## src/rtl/matrix_pkg.sv

```systemverilog
// Shared constants and state type for the matrix operand loader.
package matrix_pkg;

  localparam int unsigned N_ELEM = 9;
  localparam int unsigned VAL_W  = 4;
  localparam int unsigned CODE_W = 2 ** VAL_W;
  localparam int unsigned IDX_W  = $clog2(2 * N_ELEM);

  typedef enum logic {
    LOAD = 1'b0,
    FULL = 1'b1
  } state_e;

endpackage

```

## src/rtl/matrix_operand_loader_if.sv

```systemverilog
// Word-in / frame-out handshake bundle of the matrix operand loader.
interface matrix_operand_loader_if #(
  parameter int unsigned N_ELEM = matrix_pkg::N_ELEM,
  parameter int unsigned VAL_W  = matrix_pkg::VAL_W
);

  localparam int unsigned CODE_W = 2 ** VAL_W;

  logic                       in_valid;
  logic                       in_ready;
  logic [VAL_W-1:0]           in_data;
  logic                       flush;
  logic [N_ELEM*CODE_W-1:0]   div_code;
  logic [N_ELEM*CODE_W-1:0]   dvd_code;
  logic                       frame_valid;
  logic                       frame_ready;
  logic [N_ELEM-1:0]          div_zero;

  // Upstream word source and downstream frame consumer.
  modport master (
    output in_valid, in_data, flush, frame_ready,
    input  in_ready, div_code, dvd_code, frame_valid, div_zero
  );

  // The loader itself.
  modport slave (
    input  in_valid, in_data, flush, frame_ready,
    output in_ready, div_code, dvd_code, frame_valid, div_zero
  );

endinterface

```

## src/rtl/onehot_decode4.sv

```systemverilog
// Combinational binary to one-hot decoder (VAL_W in, 2**VAL_W out).
module onehot_decode4 #(
  parameter int unsigned VAL_W  = 4,
  parameter int unsigned CODE_W = 2 ** VAL_W
) (
  input  logic [VAL_W-1:0]  val_i,
  output logic [CODE_W-1:0] code_o
);

  always_comb begin
    code_o         = '0;
    code_o[val_i]  = 1'b1;
  end

endmodule

```

## src/rtl/matrix_operand_loader.sv

```systemverilog
// Serial operand loader: 9 divisor then 9 dividend words, one-hot decoded into a held frame.
// Optional per-element divisor-zero flags built when ZERO_DIV_CHECK_EN is defined.
module matrix_operand_loader #(
  parameter int unsigned N_ELEM = matrix_pkg::N_ELEM,
  parameter int unsigned VAL_W  = matrix_pkg::VAL_W
) (
  input  logic                     clk,
  input  logic                     rst,
  matrix_operand_loader_if.slave   bus
);

  import matrix_pkg::*;

  localparam int unsigned CodeW = 2 ** VAL_W;
  localparam int unsigned IdxW  = $clog2(2 * N_ELEM);
  localparam int unsigned BusW  = N_ELEM * CodeW;
  localparam logic [IdxW-1:0] LastIdx = IdxW'(2 * N_ELEM - 1);

  state_e            state_q, state_d;
  logic [IdxW-1:0]   w_q, w_d;
  logic [BusW-1:0]   div_q, div_d;
  logic [BusW-1:0]   dvd_q, dvd_d;
  logic [CodeW-1:0]  code;
  logic              accept;

  onehot_decode4 #(
    .VAL_W  (VAL_W),
    .CODE_W (CodeW)
  ) u_decode (
    .val_i  (bus.in_data),
    .code_o (code)
  );

`ifdef ZERO_DIV_CHECK_EN
  logic [N_ELEM-1:0] zero_q, zero_d;
`endif

  assign accept = bus.in_valid && (state_q == LOAD);

  always_comb begin
    state_d = state_q;
    w_d     = w_q;
    div_d   = div_q;
    dvd_d   = dvd_q;
`ifdef ZERO_DIV_CHECK_EN
    zero_d  = zero_q;
`endif
    // flush wins over any accept or frame_ready in the same cycle
    if (bus.flush) begin
      state_d = LOAD;
      w_d     = '0;
      div_d   = '0;
      dvd_d   = '0;
`ifdef ZERO_DIV_CHECK_EN
      zero_d  = '0;
`endif
    end else begin
      case (state_q)
        LOAD: begin
          if (accept) begin
            for (int k = 0; k < N_ELEM; k++) begin
              if (w_q == IdxW'(k)) begin
                div_d[k*CodeW +: CodeW] = code;
`ifdef ZERO_DIV_CHECK_EN
                zero_d[k] = (bus.in_data == '0);
`endif
              end
              if (w_q == IdxW'(k + N_ELEM)) begin
                dvd_d[k*CodeW +: CodeW] = code;
              end
            end
            if (w_q == LastIdx) begin
              state_d = FULL;
              w_d     = '0;
            end else begin
              w_d = w_q + IdxW'(1);
            end
          end
        end
        FULL: begin
          if (bus.frame_ready) begin
            state_d = LOAD;
            w_d     = '0;
          end
        end
        default: state_d = LOAD;
      endcase
    end
  end

  always_ff @(posedge clk) begin
    if (rst) begin
      state_q <= LOAD;
      w_q     <= '0;
      div_q   <= '0;
      dvd_q   <= '0;
`ifdef ZERO_DIV_CHECK_EN
      zero_q  <= '0;
`endif
    end else begin
      state_q <= state_d;
      w_q     <= w_d;
      div_q   <= div_d;
      dvd_q   <= dvd_d;
`ifdef ZERO_DIV_CHECK_EN
      zero_q  <= zero_d;
`endif
    end
  end

  assign bus.in_ready    = (state_q == LOAD);
  assign bus.frame_valid = (state_q == FULL);
  assign bus.div_code    = div_q;
  assign bus.dvd_code    = dvd_q;
`ifdef ZERO_DIV_CHECK_EN
  assign bus.div_zero    = zero_q;
`else
  assign bus.div_zero    = '0;
`endif

endmodule

```

## src/flat_wrapper.sv

```systemverilog
// flat-port wrapper written by rule: the top's interface ports become plain ports
module matrix_operand_loader_flat import matrix_pkg::*;
#(
  parameter int unsigned N_ELEM = matrix_pkg::N_ELEM,
  parameter int unsigned VAL_W  = matrix_pkg::VAL_W
)
  (clk, rst, bus_in_valid, bus_in_data, bus_flush, bus_frame_ready, bus_in_ready, bus_div_code, bus_dvd_code, bus_frame_valid, bus_div_zero);
  matrix_operand_loader_if #(.N_ELEM(N_ELEM), .VAL_W(VAL_W)) bus_i ();
  input  logic clk;
  input  logic rst;
  input wire logic [$bits(bus_i.in_valid)-1:0] bus_in_valid;
  input wire logic [$bits(bus_i.in_data)-1:0] bus_in_data;
  input wire logic [$bits(bus_i.flush)-1:0] bus_flush;
  input wire logic [$bits(bus_i.frame_ready)-1:0] bus_frame_ready;
  output wire logic [$bits(bus_i.in_ready)-1:0] bus_in_ready;
  output wire logic [$bits(bus_i.div_code)-1:0] bus_div_code;
  output wire logic [$bits(bus_i.dvd_code)-1:0] bus_dvd_code;
  output wire logic [$bits(bus_i.frame_valid)-1:0] bus_frame_valid;
  output wire logic [$bits(bus_i.div_zero)-1:0] bus_div_zero;
  assign bus_i.in_valid = bus_in_valid;
  assign bus_i.in_data = bus_in_data;
  assign bus_i.flush = bus_flush;
  assign bus_i.frame_ready = bus_frame_ready;
  assign bus_in_ready = bus_i.in_ready;
  assign bus_div_code = bus_i.div_code;
  assign bus_dvd_code = bus_i.dvd_code;
  assign bus_frame_valid = bus_i.frame_valid;
  assign bus_div_zero = bus_i.div_zero;
  matrix_operand_loader #(.N_ELEM(N_ELEM), .VAL_W(VAL_W)) u_core (.clk(clk), .rst(rst), .bus(bus_i));
endmodule
```

## config.mk

```make
export PLATFORM = asap7
export DESIGN_NAME = matrix_operand_loader_flat
export DESIGN_NICKNAME = d
export VERILOG_FILES = /design/src/rtl/matrix_pkg.sv /design/src/rtl/matrix_operand_loader_if.sv /design/src/rtl/onehot_decode4.sv /design/src/rtl/matrix_operand_loader.sv /design/src/flat_wrapper.sv
export SDC_FILE = /design/constraint.sdc
export NUM_CORES = 1
export LEC_CHECK = 0
export ABC_AREA = 1
export BUFFER_PORTS_ARGS = -buffer_cell BUFx4_ASAP7_75t_R
export CAP_MARGIN = 0
export CORE_MARGIN = 1
export CORE_UTILIZATION = 62
export CORNER = TC
export CTS_BUF_LIST = BUFx16f_ASAP7_75t_R
export DETAILED_ROUTE_END_ITERATION = 8
export GPL_ROUTABILITY_DRIVEN = 0
export PLACE_DENSITY = 0.94
export SKIP_LAST_GASP = 1
export SLEW_MARGIN = 30
export SYNTH_ARGS = -nofsm -noshare
export SYNTH_HDL_FRONTEND = slang
export SYNTH_SLANG_ARGS = --single-unit
```

## constraint.sdc

```tcl
# times in ps, capacitances in fF
create_clock -name clk -period 660 [get_ports clk]
set_clock_uncertainty 5 [all_clocks]
set_input_delay 198 -clock clk [delete_from_list [all_inputs] [get_ports clk]]
set_output_delay 198 -clock clk [all_outputs]
set_load 2 [all_outputs]
```

### After elaboration in Yosys (flattened, before gate mapping)

Cells that the tools add are included.

* eq/ne operators: 19
* multipliers: 0
* magnitude comparators: 2
* bitwise gates (word level): 1
* reductions and logical operators: 23
* shift-type cells: 0
* mux-type cells: 10
* add/sub/neg operators: 1
* div/mod/pow operators: 0

Operators by type and width (number)
* $reduce_and A3 Y1: 18
* $eq A5 B4 Y1 const B: 8
* $eq A5 B3 Y1 const B: 4
* $mux W5: 3
* $eq A5 B2 Y1 const B: 2
* $eq A5 B5 Y1 const B: 2
* $pmux W5 S2: 1
* $add A5 B1 Y5 const B: 1
* $eq A5 B1 Y1 const B: 1
* $logic_not A5 Y1: 1
* $lt A4 B5 Y1 const B: 1
* $demux W1 S4: 1
* $ge A4 B1 Y1 const B: 1
* $mux W1: 4
* $logic_and A1 B1 Y1: 2
* $ne A2 B1 Y1 const B: 1
* $ne A2 B2 Y1 const B: 1
* $pmux W1 S2: 1
* $reduce_and A2 Y1: 1
* $reduce_or A2 Y1: 1
* $not A1 Y1: 1

* ROM bits: 0
* memories kept: 0
* logic and storage cells: 76
* bits of input ports: 9
* flip-flop bits (word level): 294
* output and inout bits: 299
* bits in latches: 0
* RAM bits: 0

### Longest topological paths before layout

Gate-level depths: netlist of run 1.

* depth after elaboration: 4
* mapped depth: 8
* mapped depth without buffers: 6

### Cells and area by module

Synthesis of run 1 repeated with hierarchy kept, for this count alone.

* cells, all modules: 1711
* area total of the unflattened synthesis: 219.983 µm²

Modules (own cells, without submodules)
* matrix_operand_loader: seq. area each 85.730 µm², instances 1, area an instance 217.009 µm², cells an instance 1681
* onehot_decode4: seq. area each 0.000 µm², instances 1, area an instance 2.974 µm², cells an instance 30

### Worst setup path before layout of run 1

No wires, ideal clock.

* path kind: input to register
* start point: input bus_in_valid
* end point: register u_core.div_q[48], in the netlist u_core.bus.div_code[48]
* slack: 266.2 ps
* required time: 633.5 ps
* stages on the path: 7
* library setup time: 21.5 ps
* arrival time: 367.3 ps
* buffers on the path: 2
* cells stage by stage: NAND2x2 NOR2x2 BUFx3 NAND2x1 BUFx2 OAI21x1 AOI21x1

* longest elaborated chain between the ends: 2

RTL lines
* from (decl): RTL line flat_wrapper.sv:11 `input wire logic [$bits(bus_i.in_valid)-1:0] bus_in_valid;`
* $logic_and A1 B1 Y1: RTL line matrix_operand_loader.sv:38 `assign accept = bus.in_valid && (state_q == LOAD);`
* $reduce_and A3 Y1 (no source line)
* to (signal assigned): RTL line matrix_operand_loader.sv:103 `div_q <= div_d;`
* to (decl): RTL line matrix_operand_loader.sv:21 `logic [BusW-1:0] div_q, div_d;`

No other way between the ends.
A chain may end at the register's enable or synchronous reset.

### Final worst setup path of run 1

* start point: input bus_flush
* end point: register u_core.div_q[13], in the netlist u_core.bus.div_code[13]

* longest elaborated chain between the ends: 1

RTL lines
* from (decl): RTL line flat_wrapper.sv:13 `input wire logic [$bits(bus_i.flush)-1:0] bus_flush;`
* $reduce_or A2 Y1 (no source line)

No other way between the ends.

==> impl_metrics.toml, run 1 <==
[clocking]
clockBufferDepth = 3
insertion_delay_ps = 71
post_cts.repair.setup_buffers = 0
postCtsHoldBufs = 0
cts.root.buffer_cell = "BUFx16f_ASAP7_75t_R"
cts.htree.levels = 1
clkTransAtPathRegs_ps = 18
tritoncts.num_buffers = 17
cts_resized = 0
clock-sinks = 294
tritoncts = "built"

[place]
detailedPlacementHpwl_um = 3544
pre_cts_ws_ps = 142.3
port_buf_inserts = 298

[power]
worst_ir_drop_on_vdd_v = 0.002133
pwr_density_cell_mw_per_mm2 = 3638
cellLeakagePower_nw = 261.5

[route]
drt_pre_antenna_iters = 6
wirelength_um = 5349
vias = 15910
route.detailed.wl_per_inst_um = 2.598
drc_errors = 0
route.antenna.remaining_nets = 0
route.detailed.vias_per_inst = 7.727
dr.first_iter.drc_count = 395

[setup_path]
arrival_ps = 607
crit_type = "primary input to flip-flop"
worstPathRequired_ps = 704
max_stage_delay_ps = 62
timing.critical_path.mode_cell = "BUFx24_ASAP7_75t_R"
critPathLaunchType = "primary input"
crit_path_end_kind = "flip-flop"
path_cells = "BUFx4 -> NOR2x2 -> INVx4 -> BUFx10 -> BUFx24 -> BUFx24 -> AOI21x1"
crit_path_max_fo = 52
critical_path.slowest_cell = "BUFx24_ASAP7_75t_R"

[worst_hold_path]
worst_hold_path_type = "flip-flop to flip-flop"

[die]
design.core.area_sq_um = 362.3
dieArea_sq_um = 451.3
initial_utilization = 0.6338
die_height_um = 21.24
die_width_um = 21.24
floorplan.rows = 70
floorplan.io_pins = 308

[synth]
synth_area_leaders = "DFFHQNx1_ASAP7_75t_R (37%), NAND3x1_ASAP7_75t_R (18%), AOI21x1_ASAP7_75t_R (14%)"
syn_area_sq_um = 229.6
post_synth_top_area_cell = "DFFHQNx1_ASAP7_75t_R"
synth.yosys.warnings = 1
synthFlopType = "DFFHQNx1_ASAP7_75t_R"
synth_cell_type_count = 21
synthMostInstantiatedCell = "INVx1_ASAP7_75t_R"
synthTopCellsByCount = "INVx1_ASAP7_75t_R (307), DFFHQNx1_ASAP7_75t_R (294), AOI21x1_ASAP7_75t_R (277)"
postSynth.asyncResetShare = 0
seq_area_frac_synth = 0.3734
synth-seq-cells = 294
synthesis.area_per_instance_sq_um = 0.1344
synth.top_cell.area_share = 0.3734
syn_inst = 1709

[cells_and_area]
final_core_utilization = 0.7343
design.final.nets = 1919
diodes = 0
syn2layout_area_growth_pct = 15.87
layout-drive-gt1-share = 0.2178

[grt]
grt_remaining_overflow = 0
grt-busiest-layer = "M2"
grt_util_m3 = 0.2875
grt_max_degree = 125
grt_use_m2 = 0.3193
grt_use_total = 0.1376
grt_pass1_vias = 14408
grt_first_pass_wirelength_um = 8010
grt_util_m4 = 0.03395

[timing]
timing.hold.ws_ps = 57.56
finalSetupViolCount = 0
maxClockFrequency_mhz = 1777
fin_max_slew_vios = 0
hold_viol_final = 0
timing.setup.tns_ps = 0
final.period_utilization = 0.8526
layout_setup_ws_ps = 97.27
tightest_slew_ps = 255.6
timing.slew.headroom = 0.2012
grt_setup_unrepaired = "false"
final_period_minus_worst_setup_slack_ps = 562.7

[job]
timing.max_cap.violations = 0

[outcome]
run_status = "finished, final reports clean"
-- state kept, by name, summed over array words and instances (netlist names) --
signal,cells
u_core.bus.dvd_code,144
u_core.bus.frame_valid,1
u_core.bus.div_code,144
u_core.w_q,5
-- where the power goes --
part	internal, mW	leakage (nW)	switching, mW
clock network	0.185	9.52	0.191
logic	0.0119	188	0.0516
registers	0.528	64.3	0.000332
-- cell type report --
cell class / count / area (sq um)
clock buffer: 17 / 5.453
clock inverter: 11 / 0.9623
fill: 1619 / 96.26
inverter: 307 / 13.57
multi-input combinational: 938 / 117.0
sequential: 294 / 85.73
tap: 140 / 4.082
tie: 9 / 0.3937
timing repair buffer: 343 / 38.90
-- stage by stage --
step                instance area (sq um)  cells  total power [mW]
floorplan                           230.0   1717            0.6013
global placement                    253.9   2010            0.6045
detailed placement                  256.8   2022            0.6076
finish                              266.1   2059            0.9679
CTS                                 263.2   2050            0.9629
global route                        266.1   2059            0.9805
-- placed cells by master, fill, tap and decap left out --
| cell type | instances |
|---|---|
| BUFx6f_ASAP7_75t_R | 14 |
| NOR2x2_ASAP7_75t_R | 18 |
| NAND2x2_ASAP7_75t_R | 3 |
| INVx4_ASAP7_75t_R | 1 |
| BUFx24_ASAP7_75t_R | 3 |
| INVx2_ASAP7_75t_R | 5 |
| NAND2x1_ASAP7_75t_R | 52 |
| BUFx16f_ASAP7_75t_R | 26 |
| AO21x1_ASAP7_75t_R | 49 |
| NAND3x1_ASAP7_75t_R | 258 |
| OA21x2_ASAP7_75t_R | 3 |
| OR2x2_ASAP7_75t_R | 2 |
| INVx5_ASAP7_75t_R | 1 |
| NOR2x1_ASAP7_75t_R | 31 |
| INVx3_ASAP7_75t_R | 6 |
| AND2x2_ASAP7_75t_R | 17 |
| BUFx3_ASAP7_75t_R | 15 |
| BUFx10_ASAP7_75t_R | 2 |
| CKINVDCx8_ASAP7_75t_R | 1 |
| OAI21x1_ASAP7_75t_R | 226 |
| INVx1_ASAP7_75t_R | 304 |
| TIELOx1_ASAP7_75t_R | 9 |
| BUFx4_ASAP7_75t_R | 298 |
| DFFHQNx1_ASAP7_75t_R | 294 |
| XOR2x2_ASAP7_75t_R | 1 |
| AOI211x1_ASAP7_75t_R | 1 |
| AOI21x1_ASAP7_75t_R | 277 |
| BUFx12f_ASAP7_75t_R | 2 |
-- metal layers --
layer,vias to the layer above,routed length [um]
M1,5865,-
M2,8627,1877
M3,1200,2691
M4,216,610
M5,2,167
M6,0,2
M7,-,0
-- worst max-delay path, delay by kind of cell --
| kind | cells | cell delay, ps |
|---|---|---|
| buffers and inverters | 5 | 231 |
| AO/OA/AOI/OAI | 1 | 29 |
| AND/OR/NAND/NOR | 1 | 58 |
-- logic make-up after synthesis --
group / after synthesis / synth area share
AOI/OAI and AO/OA: 556 / 0.2763
buffers and inverters: 476 / 0.1171
and+or+nand+nor: 381 / 0.2324
DFF: 294 / 0.3734
xor gates and xnor gates: 1 / 0.0006985
other: 1 / 0.0001905
-- path summary, 6_finish.rpt --
| check | start | to | slack, ps | cells after the start |
|---|---|---|---|---|
| setup / recovery | bus_flush | u_core.bus.div_code[13] | 97 | 7 |
| hold reg to reg | u_core.bus.dvd_code[14] | u_core.bus.dvd_code[14] | 58 | 3 |
| setup reg to reg | u_core.bus.frame_valid | u_core.bus.dvd_code[90] | 283 | 7 |
| hold / removal | u_core.bus.dvd_code[14] | u_core.bus.dvd_code[14] | 58 | 3 |
Power figures use the tool's default switching activity.
==> run 2: changes to the inputs <==
Settings changed: ABC_AREA 1 to default, CORE_UTILIZATION 62 to 60, PLACE_DENSITY 0.94 to 0.93.
==> impl_metrics.toml, run 2 <==
[setup_path]
r2r_setup_slack_ps = 239
max_stage_delay_ps = 59
critPathLaunchType = "primary input"
worst-r2r-cell-count = 4
worstPathRequired_ps = 704
crit_path_end_kind = "flip-flop"
worstReg2RegEnd = "u_core.bus.dvd_code[124]"
arrival_ps = 489
worst_r2r_startpoint = "u_core.w_q[0]"
timing.critical_path.mode_cell = "BUFx24_ASAP7_75t_R"
critical_path.slowest_cell = "BUFx24_ASAP7_75t_R"
path_cells = "BUFx4 -> OR2x2 -> BUFx10 -> BUFx24 -> BUFx24 -> OR3x2 -> OAI21x1"
crit_type = "primary input to flip-flop"
crit_path_max_fo = 105
cp_num_buf_inv = 4
path_delay_family = "buffers and inverters"

[timing]
finalSetupViolCount = 0
timing.setup.tns_ps = 0
timing.slew.headroom = 0.3924
grt_setup_unrepaired = "false"
fin_max_slew_vios = 0
hold_viol_final = 0
layout_setup_ws_ps = 215.1
final_period_minus_worst_setup_slack_ps = 444.9
maxClockFrequency_mhz = 2248
tightest_slew_ps = 194.4
final.period_utilization = 0.6741

[route]
drt_pre_antenna_iters = 4
vias = 13097
route.detailed.vias_per_inst = 7.540
drc_errors = 0
wl_m4_um = 639
route.antenna.remaining_nets = 0
wirelength_um = 4352
route.detailed.wl_per_inst_um = 2.505
m2_layer_wirelength_in_the_final_routing_um = 1467
dr_wl_m3_um = 2100
dr.first_iter.drc_count = 445

[synth]
syn_area_sq_um = 181.1
synthMostInstantiatedCell = "INVx1_ASAP7_75t_R"
synthTopCellsByCount = "INVx1_ASAP7_75t_R (298), DFFHQNx1_ASAP7_75t_R (294), OAI21x1_ASAP7_75t_R (270)"
postSynth.asyncResetShare = 0
synth_cell_type_count = 33
seq_area_frac_synth = 0.4734
synth.top_cell.area_share = 0.4734
syn_inst = 1391
synthesis.area_per_instance_sq_um = 0.1302
post_synth_top_area_cell = "DFFHQNx1_ASAP7_75t_R"
synth-seq-cells = 294
synth.yosys.warnings = 1
synthFlopType = "DFFHQNx1_ASAP7_75t_R"
synth_area_leaders = "DFFHQNx1_ASAP7_75t_R (47%), OAI21x1_ASAP7_75t_R (17%), OR3x1_ASAP7_75t_R (12%)"

[place]
port_buf_inserts = 298
dpl.cell_count = 1708
pre_cts_ws_ps = 172.8
detailedPlacementHpwl_um = 2968

[cells_and_area]
diodes = 0
design.final.nets = 1609
layout-drive-gt1-share = 0.2623
layout.cells.most_common_list = "INVx1_ASAP7_75t_R (301), BUFx4_ASAP7_75t_R (298), DFFHQNx1_ASAP7_75t_R (294)"
layoutNonFillerInstCount = 1737
syn2layout_area_growth_pct = 17.37
mostFrequentLayoutCell = "INVx1_ASAP7_75t_R"

[job]
timing.max_cap.violations = 0

[worst_hold_path]
hold_path_end = "u_core.bus.dvd_code[9]"
worst_hold_path_type = "flip-flop to flip-flop"
min-delay-start = "u_core.bus.dvd_code[9]"
holdPathStages = 2

[power]
p_total_mw = 0.9303
worst_ir_drop_on_vdd_v = 0.002121
cellLeakagePower_nw = 236.1
pwr_density_cell_mw_per_mm2 = 4376

[die]
dieArea_sq_um = 375.3
die_height_um = 19.37
design.core.area_sq_um = 299.5
die_width_um = 19.37
floorplan.io_pins = 308
initial_utilization = 0.6046
floorplan.rows = 64

[clocking]
insertion_delay_ps = 71
tritoncts = "built"
cts.root.buffer_cell = "BUFx16f_ASAP7_75t_R"
clkTransAtPathRegs_ps = 21
cts_resized = 0
clockBufferDepth = 3
cts.htree.levels = 1
tritoncts.num_buffers = 16
postCtsHoldBufs = 0
post_cts.repair.setup_buffers = 0
clock-sinks = 294

[outcome]
run_status = "finished, final reports clean"

[grt]
grt_remaining_overflow = 0
grt_use_total = 0.1370
grt_max_degree = 228
grt_pass1_vias = 11954
grt_first_pass_wirelength_um = 6512
-- run 2: layout make-up --
| class | instances | area [sq um] |
|---|---|---|
| fillers | 1367 | 86.97 |
| flip-flops and latches | 294 | 85.73 |
| multi-input cells | 668 | 70.04 |
| repair buffers | 312 | 32.98 |
| inverters | 299 | 13.09 |
| clock buffers | 18 | 5.774 |
| well taps | 128 | 3.732 |
| clock inverters | 9 | 0.8165 |
| tie cells | 9 | 0.3937 |
-- run 2: power by group --
group	switching [mW]	internal (mW)	total (mW)
clock network	0.182	0.193	0.376
registers	0.000860	0.527	0.528
logic	0.0198	0.00638	0.0263
-- run 2: per-stage QoR --
| stage | util | area (sq um) | hold WS, ps |
|---|---|---|---|
| after floorplan | - | 181.4 | 56.08 |
| after global routing | 0.7096 | 212.6 | 59.17 |
| after global placement | 0.6803 | 203.8 | 57.15 |
| after detailed placement | 0.6847 | 205.1 | 57.13 |
| after CTS | 0.7067 | 211.7 | 57.59 |
| final | 0.7096 | 212.6 | 57.90 |
-- run 2: logic make-up after synthesis --
kind of cell,after synthesis,synth area share
DFF,294,0.4734
other,1,0.0002415
buffers and inverters,428,0.1396
AOI/OAI and AO/OA,299,0.1893
and+or+nand+nor,369,0.1975
-- run 2: worst max-delay path by stage --
stage / end / slack [ps] / from / depth (start not counted)
6_report: u_core.bus.dvd_code[25] / 215 / bus_flush / 7
5_1_grt: bus_frame_valid / 214 / u_core.bus.frame_valid / 2
4_1_cts: bus_frame_valid / 219 / u_core.bus.frame_valid / 2
3_5_place_dp: u_core.bus.dvd_code[21] / 173 / bus_flush / 6
3_3_place_gp: u_core.bus.dvd_code[24] / 177 / bus_flush / 6
2_1_floorplan: u_core.bus.dvd_code[29] / 276 / bus_flush / 6
-- run 2: tightest hold or removal path, stage by stage, from the launching register on --
cell	delay, ps
DFFHQNx1_ASAP7_75t_R	52
OR3x2_ASAP7_75t_R	19
OAI21x1_ASAP7_75t_R	7
-- run 2: routing by layer --
layer	GRT usage	vias to the layer above
M2	0.3211	6942
M1	-	4847
M3	0.2777	1123
M7	0	-
M6	0	0
M5	0.02408	2
M4	0.04483	183
